===== src/rtl/serial_c_receiver.sv =====
// Serial C result receiver: deserializes LSB-first frames and queues the words in a FWFT FIFO.
// State table: IDLE | waiting for a first-bit marker ; RECV | collecting the remaining bits of a frame
module serial_c_receiver #(
    parameter int FRAME_BITS = 3,
    parameter int DEPTH      = 4,
    parameter int GAP_MAX    = 8
) (
    input  logic                      clk,
    input  logic                      reset,
    input  logic                      c_start,
    input  logic                      c_shift,
    input  logic                      c_bit,
    output logic [FRAME_BITS-1:0]     out_data,
    output logic                      out_valid,
    input  logic                      out_ready,
    output logic [$clog2(DEPTH):0]    fifo_level,
    output logic                      frame_err,
    output logic                      overflow
);
    localparam int AW = $clog2(DEPTH);
    localparam int LW = AW + 1;
    localparam int BW = (FRAME_BITS > 1) ? $clog2(FRAME_BITS) : 1;
    localparam int GW = $clog2(GAP_MAX + 1);

    typedef enum logic {IDLE, RECV} state_t;

    state_t                state, state_nxt;
    logic [BW-1:0]         bitcnt, bitcnt_nxt;
    logic [GW-1:0]         gapcnt, gapcnt_nxt;
    logic [FRAME_BITS-1:0] shreg, shreg_nxt;
    logic [FRAME_BITS-1:0] start_word, ins_word, push_word;
    logic                  push, err_nxt;

    logic [FRAME_BITS-1:0] mem [DEPTH];
    logic [AW-1:0]         wr_ptr, rd_ptr;
    logic [LW-1:0]         level;
    logic                  pop, full, do_push;

    always_comb begin
        start_word    = '0;
        start_word[0] = c_bit;
        ins_word         = shreg;
        ins_word[bitcnt] = c_bit;
    end

    always_comb begin
        state_nxt  = state;
        bitcnt_nxt = bitcnt;
        gapcnt_nxt = gapcnt;
        shreg_nxt  = shreg;
        push       = 1'b0;
        push_word  = shreg;
        err_nxt    = 1'b0;
        case (state)
            IDLE: begin
                gapcnt_nxt = '0;
                if (c_shift && c_start) begin
                    if (FRAME_BITS == 1) begin
                        push      = 1'b1;
                        push_word = start_word;
                    end else begin
                        shreg_nxt  = start_word;
                        bitcnt_nxt = BW'(1);
                        state_nxt  = RECV;
                    end
                end else if (c_shift) begin
                    err_nxt = 1'b1;
                end
            end
            RECV: begin
                if (c_shift) begin
                    gapcnt_nxt = '0;
                    if (c_start) begin
                        // Early marker: abandon the partial frame, this bit starts a new one
                        err_nxt    = 1'b1;
                        shreg_nxt  = start_word;
                        bitcnt_nxt = BW'(1);
                    end else if (bitcnt == BW'(FRAME_BITS - 1)) begin
                        push       = 1'b1;
                        push_word  = ins_word;
                        bitcnt_nxt = '0;
                        state_nxt  = IDLE;
                    end else begin
                        shreg_nxt  = ins_word;
                        bitcnt_nxt = bitcnt + BW'(1);
                    end
                end else if (gapcnt == GW'(GAP_MAX - 1)) begin
                    err_nxt    = 1'b1;
                    gapcnt_nxt = '0;
                    bitcnt_nxt = '0;
                    state_nxt  = IDLE;
                end else begin
                    gapcnt_nxt = gapcnt + GW'(1);
                end
            end
            default: state_nxt = IDLE;
        endcase
    end

    assign pop     = (level != '0) && out_ready;
    assign full    = (level == LW'(DEPTH));
    // A full FIFO still accepts a word when the head leaves on the same edge
    assign do_push = push && (!full || pop);

    always_ff @(posedge clk) begin
        if (reset) begin
            state     <= IDLE;
            bitcnt    <= '0;
            gapcnt    <= '0;
            shreg     <= '0;
            wr_ptr    <= '0;
            rd_ptr    <= '0;
            level     <= '0;
            frame_err <= 1'b0;
            overflow  <= 1'b0;
        end else begin
            state     <= state_nxt;
            bitcnt    <= bitcnt_nxt;
            gapcnt    <= gapcnt_nxt;
            shreg     <= shreg_nxt;
            frame_err <= err_nxt;
            if (do_push) wr_ptr <= wr_ptr + AW'(1);
            if (pop) rd_ptr <= rd_ptr + AW'(1);
            level <= level + LW'(do_push) - LW'(pop);
            if (push && full && !pop) overflow <= 1'b1;
        end
    end

    always_ff @(posedge clk) begin
        if (do_push) mem[wr_ptr] <= push_word;
    end

    assign out_valid  = (level != '0);
    assign out_data   = out_valid ? mem[rd_ptr] : '0;
    assign fifo_level = level;
endmodule


===== config.mk =====
export PLATFORM = asap7
export DESIGN_NAME = serial_c_receiver
export DESIGN_NICKNAME = d
export VERILOG_FILES = /design/src/rtl/serial_c_receiver.sv
export SDC_FILE = /design/constraint.sdc
export NUM_CORES = 1
export LEC_CHECK = 0
export ABC_AREA = 0
export BUFFER_PORTS_ARGS = -buffer_cell BUFx2_ASAP7_75t_R
export CORE_MARGIN = 0.75
export CORE_UTILIZATION = 63
export CORNER = TC
export DETAILED_ROUTE_END_ITERATION = 16
export PLACE_DENSITY = 0.95
export SLEW_MARGIN = 20
export SYNTH_ARGS = -nofsm -noshare
export SYNTH_HDL_FRONTEND = slang
export SYNTH_SLANG_ARGS = --single-unit

===== constraint.sdc =====
# times in ps, capacitances in fF
create_clock -name clk -period 1115 [get_ports clk]
set_input_delay 334.5 -clock clk [delete_from_list [all_inputs] [get_ports clk]]
set_output_delay 334.5 -clock clk [all_outputs]
set_load 0.5 [all_outputs]

Yosys cells after proc, flatten, opt, wreduce, memory -nomap -nowiden
Memories as Yosys holds them, arrays and structs flattened. A register that Yosys moved wholly into a read port is not among the register bits.
Cells that the tools add are included.
- word-level logic and storage cells: 80
- memories: 1
- register bits after elaboration: 19
- RAM bits: 12
- order comparisons: 2
- reductions and logical operators: 12
- bitwise logic cells: 1
- equality and inequality tests: 7
- multiplexer cells: 42
- add/subtract/negate cells: 6
- memory list (name ; depth ; width ; read ports ; clocked after Yosys merged registers in ; write ports ; RTL line ; source):
    mem ; 4 ; 3 ; 1 ; 1 ; 1 ; 34 ; logic [FRAME_BITS-1:0] mem [DEPTH];
- operators with widths (operator ; count):
    $mux W3 ; 9
    $mux W1 ; 17
    $mux W2 ; 7
    $mux W4 ; 2
    $pmux W4 S2 ; 1
    $add A2 B1 Y2 const B ; 3
    $logic_and A1 B1 Y1 ; 6
    $pmux W3 S2 ; 1
    $add A4 B1 Y4 const B ; 1
    $eq A4 B3 Y1 const B ; 1
    $ne A2 B2 Y1 const B ; 2
    $pmux W1 S2 ; 2
    $pmux W2 S2 ; 1
    $add A3 B1 Y3 ; 1
    $bwmux W3 ; 1
    $eq A3 B3 Y1 const B ; 1
    $lt A2 B3 Y1 const B ; 1
    $ne A3 B2 Y1 const B ; 1
    $ne A3 B3 Y1 const B ; 1
    $reduce_and A3 Y1 ; 1
    $reduce_bool A3 Y1 ; 1
    $sub A3 B1 Y3 ; 1
    $demux W1 S2 ; 1
    $eq A2 B2 Y1 const B ; 1
    other kinds (5) ; 6

Logic depth before layout (Yosys ltp)
Gate-level depths: netlist of run 1.
- depth after elaboration: 9
- mapped depth: 11
- mapped depth without buffers: 9

Least setup slack after synthesis of run 1
No wires, ideal clock.
- path kind: input-to-reg
- start: input c_start
- end: register level[2] (netlist: fifo_level[2])
- setup slack: 503.4 ps
- setup time: 17.1 ps
- required time: 1097.9 ps
- stages on the path: 10
- arrival: 594.5 ps
- cell sequence: INVx1 AND5x2 AND2x4 BUFx12f AO21x1 NAND2x1 FAx1 XNOR2x2 XNOR2x2 AND2x2
- word-level cells in the longest chain between the ends: 6
- ends and longest elaborated chain (what ; RTL line ; source):
    start, declared ; 10 ; input logic c_start,
    $mux W1 ; 73 ; if (c_start) begin
    $mux W1 ; 71 ; if (c_shift) begin
    $mux W1 ; 54 ; case (state)
    $logic_and A1 B1 Y1 ; 103 ; assign do_push = push && (!full || pop);
    $add A3 B1 Y3 ; 124 ; level <= level + LW'(do_push) - LW'(pop);
    $sub A3 B1 Y3 ; 124 ;
    end signal, assigned ; 124 ;
    end, declared ; 36 ; logic [LW-1:0] level;
No other way between the ends.
A chain may end at the register's enable or synchronous reset.

==> impl_metrics.env, run 1 <==
export IMPL_maxCapViolCount=0
export IMPL_finClkSkew_ps=5.40
export IMPL_synth_common_cells="DFFHQNx1 (32), INVx1 (22), NAND2x1 (15), AO21x1 (11), AOI21x1 (11)"
export IMPL_yosysSeqAreaShare_pct=40.5
export IMPL_pwr_density_cell_nw_per_um2=3850
export IMPL_max_vdd_ir_drop_uv=1000
export IMPL_insertedDiodeCount=0
export IMPL_wl_m3_um=188
export IMPL_min_from="mem[2][1]"
export IMPL_dpl_hpwl_um=279
export IMPL_leakagePower_nw=22.4
export IMPL_placed_cell_area_um2=24.5
export IMPL_area_growth_pct=10.2
export IMPL_min_to="mem[2][1]"
export IMPL_end_kind="output port"
export IMPL_io_buffers=14
export IMPL_rsz0062_at_grt="no"
export IMPL_num_rows=22
export IMPL_hold_depth=1
export IMPL_r2r_end="fifo_level[2]"
export IMPL_setup_viol=0
export IMPL_crit_required_ps=781
export IMPL_cts_setup_buffers=0
export IMPL_wl_m4_um=30
export IMPL_routed_via_density=6.50
export IMPL_yosys_warnings=1
export IMPL_path_class="reg2out"
export IMPL_cts_tree="built"
export IMPL_critPathArrivalTime_ps=244
export IMPL_finalInstanceArea_um2=25.4
export IMPL_vias=1494
export IMPL_hold_viol=0
export IMPL_cts_hold_buf=0
export IMPL_start_kind="register"
export IMPL_hold_class="reg2reg"
export IMPL_globalplace_congestion=0.493
export IMPL_reg2reg_slack_ps=755
export IMPL_drt_pass1_iterations=3
export IMPL_die_height_um=7.55
export IMPL_clock_sinks=32
export IMPL_h_tree_depth=2
export IMPL_period_needed_ps=579
export IMPL_fill_cells=160
export IMPL_multi_input_area_um2=11.6
export IMPL_synthesis_nets=178
export IMPL_critPathMaxFanout=12
export IMPL_max_freq_ghz=1.73
export IMPL_gr_total_overflow=0
export IMPL_core_um2=35.6
export IMPL_final_setup_tns_ps=0
export IMPL_post_cts_resized=0
export IMPL_worst_slew_pin_slew_ps=98.3
export IMPL_ant_nets=0
export IMPL_start_util_pct=64.7
export IMPL_drt_iter0_markers=32
export IMPL_grt_pass1_wl_um=613
export IMPL_final_seq_area_um2=9.33
export IMPL_syn_area_um2=23.0
export IMPL_die_w_um=7.55
export IMPL_worstRegToRegCells=9
export IMPL_clock_latency_ps=51
export IMPL_track_usage_pct=8.39
export IMPL_yosys_top_cells_area="DFFHQNx1 (41%), NAND2x1 (5.7%), AOI21x1 (5.6%)"
export IMPL_synth_largest_area_cell="DFFHQNx1"
export IMPL_drc=0
export IMPL_grt_max_degree=14
export IMPL_routedWlPerCell_um=1.52
export IMPL_yosysMostFrequentCell="DFFHQNx1"
export IMPL_synth_cells=171
export IMPL_die_area_um2=56.9
export IMPL_clockBufferDepth=2
export IMPL_highest_layer="M5"
export IMPL_grt_pass1_vias=1443
export IMPL_relSlewSlack_pct=69.3
export IMPL_routed_wl_um=349
export IMPL_rr_startpoint="state"
export IMPL_m2Wirelength_um=123
export IMPL_fin_nets=192
export IMPL_clkSlewWorstSetupHoldPaths_ps=29
export IMPL_status="complete, no violations"
export IMPL_netlist_area_leader_share_pct=40.5
export IMPL_slew_violations=0
export IMPL_yosysUniqueCellTypes=36
export IMPL_ys_ff_latch=32
export IMPL_ios=15
export IMPL_cts_made_buffers=5
export IMPL_fin_crit_sh_pct=51.9
export IMPL_avgSynthCellArea_um2=0.135
export IMPL_clockRootBuffer="BUFx2"
export IMPL_ys_flop_type="DFFHQNx1"
export IMPL_drive_above_1_share_pct=32.8
export IMPL_synthArstFlopShare_pct=0
[cell usage in the layout, fill, tap and decap left out, drive strengths merged, types with 4 or more instances in the layout]
cell type | Yosys | routed
AOI21 | 11 | 11
NAND2 | 16 | 16
OA211 | 7 | 7
AND4 | 9 | 9
AND2 | 8 | 8
OR3 | 7 | 7
DFFHQN | 32 | 32
OR4 | 4 | 4
AND3 | 8 | 8
INV | 25 | 25
AO21 | 11 | 11
AND5 | 5 | 5
BUF | 7 | 22
[registers in the layout (all words and copies together), names as in the netlist, named ones only]
signal      flops
frame_err       1
fifo_level      3
bitcnt          2
rd_ptr          2
mem            12
state           1
overflow        1
wr_ptr          2
gapcnt          4
shreg           2
[layout make-up]
type,count,share of cell area [%]
sequential,32,36.8
multi-input combinational,107,45.9
clock buffer,8,3.50
tap,44,5.05
inverter,25,4.77
timing repair buffer,14,4.02
[cells by family after synthesis]
logic type	after synthesis	synth area share [%]
AOI/OAI and AO/OA	36	16.8
xor gates and xnor gates	5	3.48
adders and majority gates	1	0.886
buffers and inverters	32	8.92
DFF	32	40.5
and+or+nand+nor	65	29.4
[worst max-delay path by stage]
stage              from            end  slack (ps)
3_5_place_dp    c_start  fifo_level[2]         478
2_1_floorplan   c_start  fifo_level[2]         503
3_3_place_gp    c_start  fifo_level[2]         484
4_1_cts        register    out_data[2]         535
5_1_grt        register    out_data[2]         524
6_report       register    out_data[1]         536
[critical path, stage by stage (launching register included)]
cell and delay (ps):
DFFHQNx1 96, NAND2x1 16, OA211x2 39, OA21x2 24
BUFx2 18
[stage by stage]
| stage | worst slack [ps] | hold slack [ps] | cells | utilization [%] | total power, mW |
|---|---|---|---|---|---|
| final | 536 | 52.1 | 230 | 71.3 | 0.0978 |
| after global routing | 524 | 53.7 | 230 | 71.3 | 0.101 |
| after CTS | 535 | 52.6 | 230 | 71.3 | 0.0980 |
| after detailed placement | 478 | 53.4 | 222 | 68.8 | 0.0744 |
| after global placement | 484 | 53.5 | 222 | 68.8 | 0.0738 |
| after floorplan | 503 | 51.5 | 171 | - | 0.0678 |
[per-layer routing]
layer | global-route usage, % | up-vias
M1 | - | 611
M2 | 16.8 | 797
M3 | 18.2 | 76
M4 | 3.07 | 10
M5 | 2.47 | 0
M6 | 0 | 0
M7 | 0 | -
[report_power, final]
part           switching [mW]  internal (mW)  leakage (nW)
logic                  0.0124         0.0173          14.3
registers             0.00439         0.0388          7.01
clock network          0.0113         0.0136          1.09
Note: power is estimated with default switching activity, not from simulation.
==> run 2, diff against run 1 <==
--- a/config.mk
+++ b/config.mk
@@ -8,10 +8,10 @@
 export ABC_AREA = 0
 export BUFFER_PORTS_ARGS = -buffer_cell BUFx2_ASAP7_75t_R
 export CORE_MARGIN = 0.75
-export CORE_UTILIZATION = 63
+export CORE_UTILIZATION = 59
 export CORNER = TC
 export DETAILED_ROUTE_END_ITERATION = 16
-export PLACE_DENSITY = 0.95
+export PLACE_DENSITY = 0.91
 export SLEW_MARGIN = 20
 export SYNTH_ARGS = -nofsm -noshare
 export SYNTH_HDL_FRONTEND = slang
==> constraint.sdc (replaced) <==
# times in ps, capacitances in fF
create_clock -name clk -period 565 [get_ports clk]
set_input_delay 169.5 -clock clk [delete_from_list [all_inputs] [get_ports clk]]
set_output_delay 169.5 -clock clk [all_outputs]
set_load 0.5 [all_outputs]
==> run 2 against run 1 <==
Non-clock buffer count stayed put. Worst setup slack worse by 390 ps. Via count is 3.7% lower. Clock power is 97% higher. First-iteration DRC count is 120% higher. Critical path depth is 6 higher. Register-to-register slack worse by 550 ps. Largest power group unchanged.
==> impl_metrics.env, run 2 (synthesized netlist as in run 1, its figures left out) <==
export IMPL_fill_cells=166
export IMPL_h_tree_depth=2
export IMPL_top_register="mem"
export IMPL_die_area_um2=60.0
export IMPL_insertedDiodeCount=0
export IMPL_track_usage_pct=7.68
export IMPL_clock_latency_ps=51
export IMPL_fin_nets=192
export IMPL_largest_reg_flops=12
export IMPL_routedWlPerCell_um=1.43
export IMPL_period_needed_ps=416
export IMPL_status="complete, no violations"
export IMPL_clock_sinks=32
export IMPL_seq_power_share_pct=44.1
export IMPL_finalInstanceArea_um2=25.4
export IMPL_start_util_pct=62.5
export IMPL_final_common_cell="DFFHQNx1"
export IMPL_placed_cell_area_um2=24.5
export IMPL_grt_pass1_vias=1388
export IMPL_critPathArrivalTime_ps=455
export IMPL_path_class="in2reg"
export IMPL_clock_power_share_pct=25.5
export IMPL_num_rows=22
export IMPL_setup_viol=0
export IMPL_maxCapViolCount=0
export IMPL_critical_path_max_stage_delay_ps=60
export IMPL_max_freq_ghz=2.40
export IMPL_slew_violations=0
export IMPL_clockRootBuffer="BUFx2"
export IMPL_cts_setup_buffers=0
export IMPL_cts_hold_buf=0
export IMPL_die_height_um=7.75
export IMPL_finClkSkew_ps=4.91
export IMPL_fin_crit_sh_pct=73.7
export IMPL_crit_path_cell_trace="BUFx2 > INVx1 > AND5x2 > AND2x4 > AO21x1 > NAND2x1 > FAx1 > XNOR2x2 > XNOR2x2 > AND2x2"
export IMPL_min_from="mem[3][0]"
export IMPL_critPathMaxFanout=13
export IMPL_grt_max_degree=14
export IMPL_ant_nets=0
export IMPL_die_w_um=7.75
export IMPL_io_buffers=14
export IMPL_end_kind="register"
export IMPL_p_sw_uw=54.9
export IMPL_vias=1438
export IMPL_drive_above_1_share_pct=32.8
export IMPL_relSlewSlack_pct=69.1
export IMPL_clkSlewWorstSetupHoldPaths_ps=28
export IMPL_drt_iter0_markers=69
export IMPL_slowest_stage="AND5x2"
export IMPL_reg2reg_slack_ps=204
export IMPL_grt_pass1_wl_um=579
export IMPL_min_to="mem[3][0]"
export IMPL_cts_made_buffers=5
export IMPL_routed_wl_um=330
export IMPL_start_kind="input port"
export IMPL_area_growth_pct=10.2
export IMPL_rr_startpoint="state"
export IMPL_clockBufferDepth=2
export IMPL_post_cts_resized=0
export IMPL_drt_pass1_iterations=3
export IMPL_gr_total_overflow=0
export IMPL_crit_required_ps=604
export IMPL_core_um2=36.9
export IMPL_final_cell_mix="DFFHQNx1 (32), INVx1 (22), BUFx2 (19)"
export IMPL_rsz0062_at_grt="no"
export IMPL_r2r_end="fifo_level[2]"
export IMPL_p_total_uw=193
export IMPL_pwr_density_cell_nw_per_um2=7590
export IMPL_leakagePower_nw=22.4
export IMPL_final_setup_tns_ps=0
export IMPL_cp_common_cell="XNOR2x2"
export IMPL_netSwitchingFraction_pct=28.5
export IMPL_globalplace_congestion=0.509
export IMPL_internal_power_uw=138
export IMPL_drc=0
export IMPL_ios=15
export IMPL_routed_via_density=6.25
export IMPL_hold_viol=0
export IMPL_worstRegToRegCells=9
export IMPL_hold_depth=1
export IMPL_p_comb_share_pct=30.4
export IMPL_max_vdd_ir_drop_uv=2150
export IMPL_worst_slew_pin_slew_ps=99.0
export IMPL_hold_class="reg2reg"
export IMPL_dpl_hpwl_um=265
export IMPL_cts_tree="built"
run 2: cell counts in the layout (fill, tap and decap cells not counted):
No cell type changed its count.
run 2: routing by layer:
metal / wire, µm / global-route usage [%]
M7: 0 / 0
M6: 0 / 0
M4: 25 / 3.06
M2: 122 / 15.7
M5: 6 / 2.11
M3: 175 / 16.3
run 2: worst max path at each step:
stage                         from            end  cells after the start
after global placement     c_start  fifo_level[2]                     10
final                      c_start  fifo_level[2]                     10
after CTS                 register    out_data[2]                      4
after detailed placement   c_start  fifo_level[2]                     10
after floorplan            c_start  fifo_level[2]                     10
after global routing      register    out_data[2]                      4
run 2: worst max-delay path, delay by kind of cell:
kind | cells | cell delay, ps
AND/OR/NAND/NOR | 4 | 127
XOR/XNOR | 2 | 69
buffers and inverters | 2 | 37
adder cells (fa/ha/maj) | 1 | 24
AO/OA/AOI/OAI | 1 | 25
run 2: per-stage QoR:
step | hold slack (ps) | utilization, % | cells | worst slack, ps
finish | 52.2 | 68.8 | 230 | 149
detailed placement | 53.4 | 66.4 | 222 | 92.6
floorplan | 51.5 | - | 171 | 118
CTS | 52.6 | 68.8 | 230 | 149
global placement | 53.3 | 66.4 | 222 | 98.7
global route | 55.5 | 68.8 | 230 | 140
run 2: final cells by class:
type / count / area [µm²] / area share, %
Tap cell: 44 / 1.28 / 5.05
Clock buffer: 8 / 0.889 / 3.50
Inverter: 25 / 1.21 / 4.77
Timing Repair Buffer: 14 / 1.02 / 4.02
Sequential cell: 32 / 9.33 / 36.8
Multi-Input combinational cell: 107 / 11.6 / 45.9
run 2: power groups by stage:
stage               registers, mW  clock network (mW)  logic (mW)
finish                     0.0850              0.0491      0.0585
floorplan                  0.0862                   0      0.0476
CTS                        0.0851              0.0496      0.0589
global route               0.0855              0.0516      0.0616
global placement           0.0879                   0      0.0578
detailed placement         0.0881                   0      0.0586
==> run 3, diff against run 2 <==
==> constraint.sdc (replaced) <==
# times in ps, capacitances in fF
create_clock -name clk -period 410 [get_ports clk]
set_input_delay 123 -clock clk [delete_from_list [all_inputs] [get_ports clk]]
set_output_delay 123 -clock clk [all_outputs]
set_load 0.5 [all_outputs]
==> run 3 against run 2 <==
Clock skew shrank 1.0 ps. Via count is 3.4% higher. Global-route usage grew 0.68 points. Worst setup slack worse by 100 ps. Critical path type is now reg2out. Highest routed layer unchanged.
==> impl_metrics.env, run 3 (synthesized netlist as in run 1, its figures left out) <==
export IMPL_rr_startpoint="state"
export IMPL_vias=1487
export IMPL_slowest_stage="DFFHQNx1"
export IMPL_end_kind="output port"
export IMPL_globalplace_congestion=0.516
export IMPL_worstRegToRegCells=9
export IMPL_setup_viol=0
export IMPL_maxCapViolCount=0
export IMPL_core_um2=36.9
export IMPL_track_usage_pct=8.36
export IMPL_critical_path_max_stage_delay_ps=96
export IMPL_ant_nets=0
export IMPL_dpl_hpwl_um=280
export IMPL_area_growth_pct=10.3
export IMPL_num_rows=22
export IMPL_gr_total_overflow=0
export IMPL_h_tree_depth=2
export IMPL_grt_pass1_wl_um=621
export IMPL_top_register="mem"
export IMPL_routedWlPerCell_um=1.53
export IMPL_largest_reg_flops=12
export IMPL_final_common_cell="DFFHQNx1"
export IMPL_p_total_uw=253
export IMPL_drt_pass1_iterations=3
export IMPL_clockBufferDepth=2
export IMPL_drt_iter0_markers=44
export IMPL_fin_nets=195
export IMPL_insertedDiodeCount=0
export IMPL_grt_max_degree=13
export IMPL_fill_cells=194
export IMPL_die_area_um2=60.0
export IMPL_min_to="mem[2][1]"
export IMPL_routed_wl_um=354
export IMPL_start_util_pct=62.5
export IMPL_start_kind="register"
export IMPL_crit_path_cell_trace="NAND2x1 > OA211x2 > OA21x2 > BUFx2"
export IMPL_io_buffers=14
export IMPL_cts_hold_buf=0
export IMPL_hold_class="reg2reg"
export IMPL_clock_latency_ps=50
export IMPL_hold_depth=1
export IMPL_worst_slew_pin_slew_ps=99.0
export IMPL_die_w_um=7.75
export IMPL_ios=15
export IMPL_max_vdd_ir_drop_uv=2130
export IMPL_cts_tree="built"
export IMPL_r2r_end="fifo_level[2]"
export IMPL_grt_pass1_vias=1478
export IMPL_finClkSkew_ps=3.87
export IMPL_reg2reg_slack_ps=71
export IMPL_relSlewSlack_pct=69.1
export IMPL_cts_made_buffers=5
export IMPL_cts_setup_buffers=0
export IMPL_post_cts_resized=0
export IMPL_fin_crit_sh_pct=89.0
export IMPL_pwr_density_cell_nw_per_um2=9950
export IMPL_final_cell_mix="DFFHQNx1 (32), INVx1 (22), BUFx2 (20)"
export IMPL_leakagePower_nw=22.5
export IMPL_status="complete, no violations"
export IMPL_max_freq_ghz=2.74
export IMPL_critPathArrivalTime_ps=242
export IMPL_rsz0062_at_grt="no"
export IMPL_min_from="mem[2][1]"
export IMPL_hold_viol=0
export IMPL_critPathMaxFanout=12
export IMPL_routed_via_density=6.41
export IMPL_period_needed_ps=365
export IMPL_final_setup_tns_ps=0
export IMPL_die_height_um=7.75
export IMPL_crit_required_ps=287
export IMPL_clock_sinks=32
export IMPL_drc=0
export IMPL_clockRootBuffer="BUFx2"
export IMPL_slew_violations=0
export IMPL_clkSlewWorstSetupHoldPaths_ps=29
export IMPL_drive_above_1_share_pct=33.5
export IMPL_path_class="reg2out"
==> run 3: cell count changes in the layout (fill, tap and decap cells not counted), sizes merged <==
cell | previous run | this run
BUF | 22 | 24
==> run 3: area by class of cell <==
cell class              count  area (µm²)  area share [%]
well taps                  44        1.28            5.05
multi-input cells         107        11.6            45.9
repair buffers             17        1.28            5.05
inverters                  25        1.21            4.76
flip-flops and latches     32        9.33            36.7
clock buffers               7       0.642            2.53
==> run 3: per-stage QoR <==
stage	area [µm²]	util [%]	worst slack (ps)	std cells	hold slack [ps]
2_1_floorplan	23.0	-	9.89	171	51.5
3_3_place_gp	24.8	67.1	22.4	225	53.1
3_5_place_dp	24.8	67.1	16.6	225	53.8
4_1_cts	25.4	68.9	42.8	232	53.1
5_1_grt	25.4	68.9	32.6	232	54.5
6_report	25.4	68.9	45.1	232	53.0
==> run 3: metal layers <==
| metal | global-route usage [%] | vias to the layer above | part of all wire [%] | wire [µm] |
|---|---|---|---|---|
| M5 | 3.31 | 0 | 2.8 | 10 |
| M1 | - | 616 | - | - |
| M6 | 0 | 0 | 0 | 0 |
| M2 | 15.5 | 815 | 38 | 134 |
| M7 | 0 | - | 0 | 0 |
| M4 | 2.63 | 12 | 5.4 | 19 |
| M3 | 18.9 | 44 | 54 | 190 |
==> run 3: report_power, final <==
part	total [mW]	switching, mW	internal, mW
registers	0.117	0.0120	0.105
clock network	0.0544	0.0294	0.0250
logic	0.0808	0.0335	0.0473
==> run 3: how the worst max path moves through the flow <==
stage	endpoint	cells after the start	slack, ps	startpoint
after floorplan	fifo_level[2]	10	10	c_start
after global placement	fifo_level[2]	10	22	c_start
after detailed placement	fifo_level[2]	10	17	c_start
after CTS	out_data[0]	4	43	register
after global routing	out_data[0]	4	33	register
final	out_data[1]	4	45	register
==> run 3: critical path: cells and delay by family, from the launching register on <==
kind	cells	cell delay (ps)
and+or+nand+nor	1	16
buffers and inverters	1	18
AOI/OAI and AO/OA	2	63
DFF	1	96
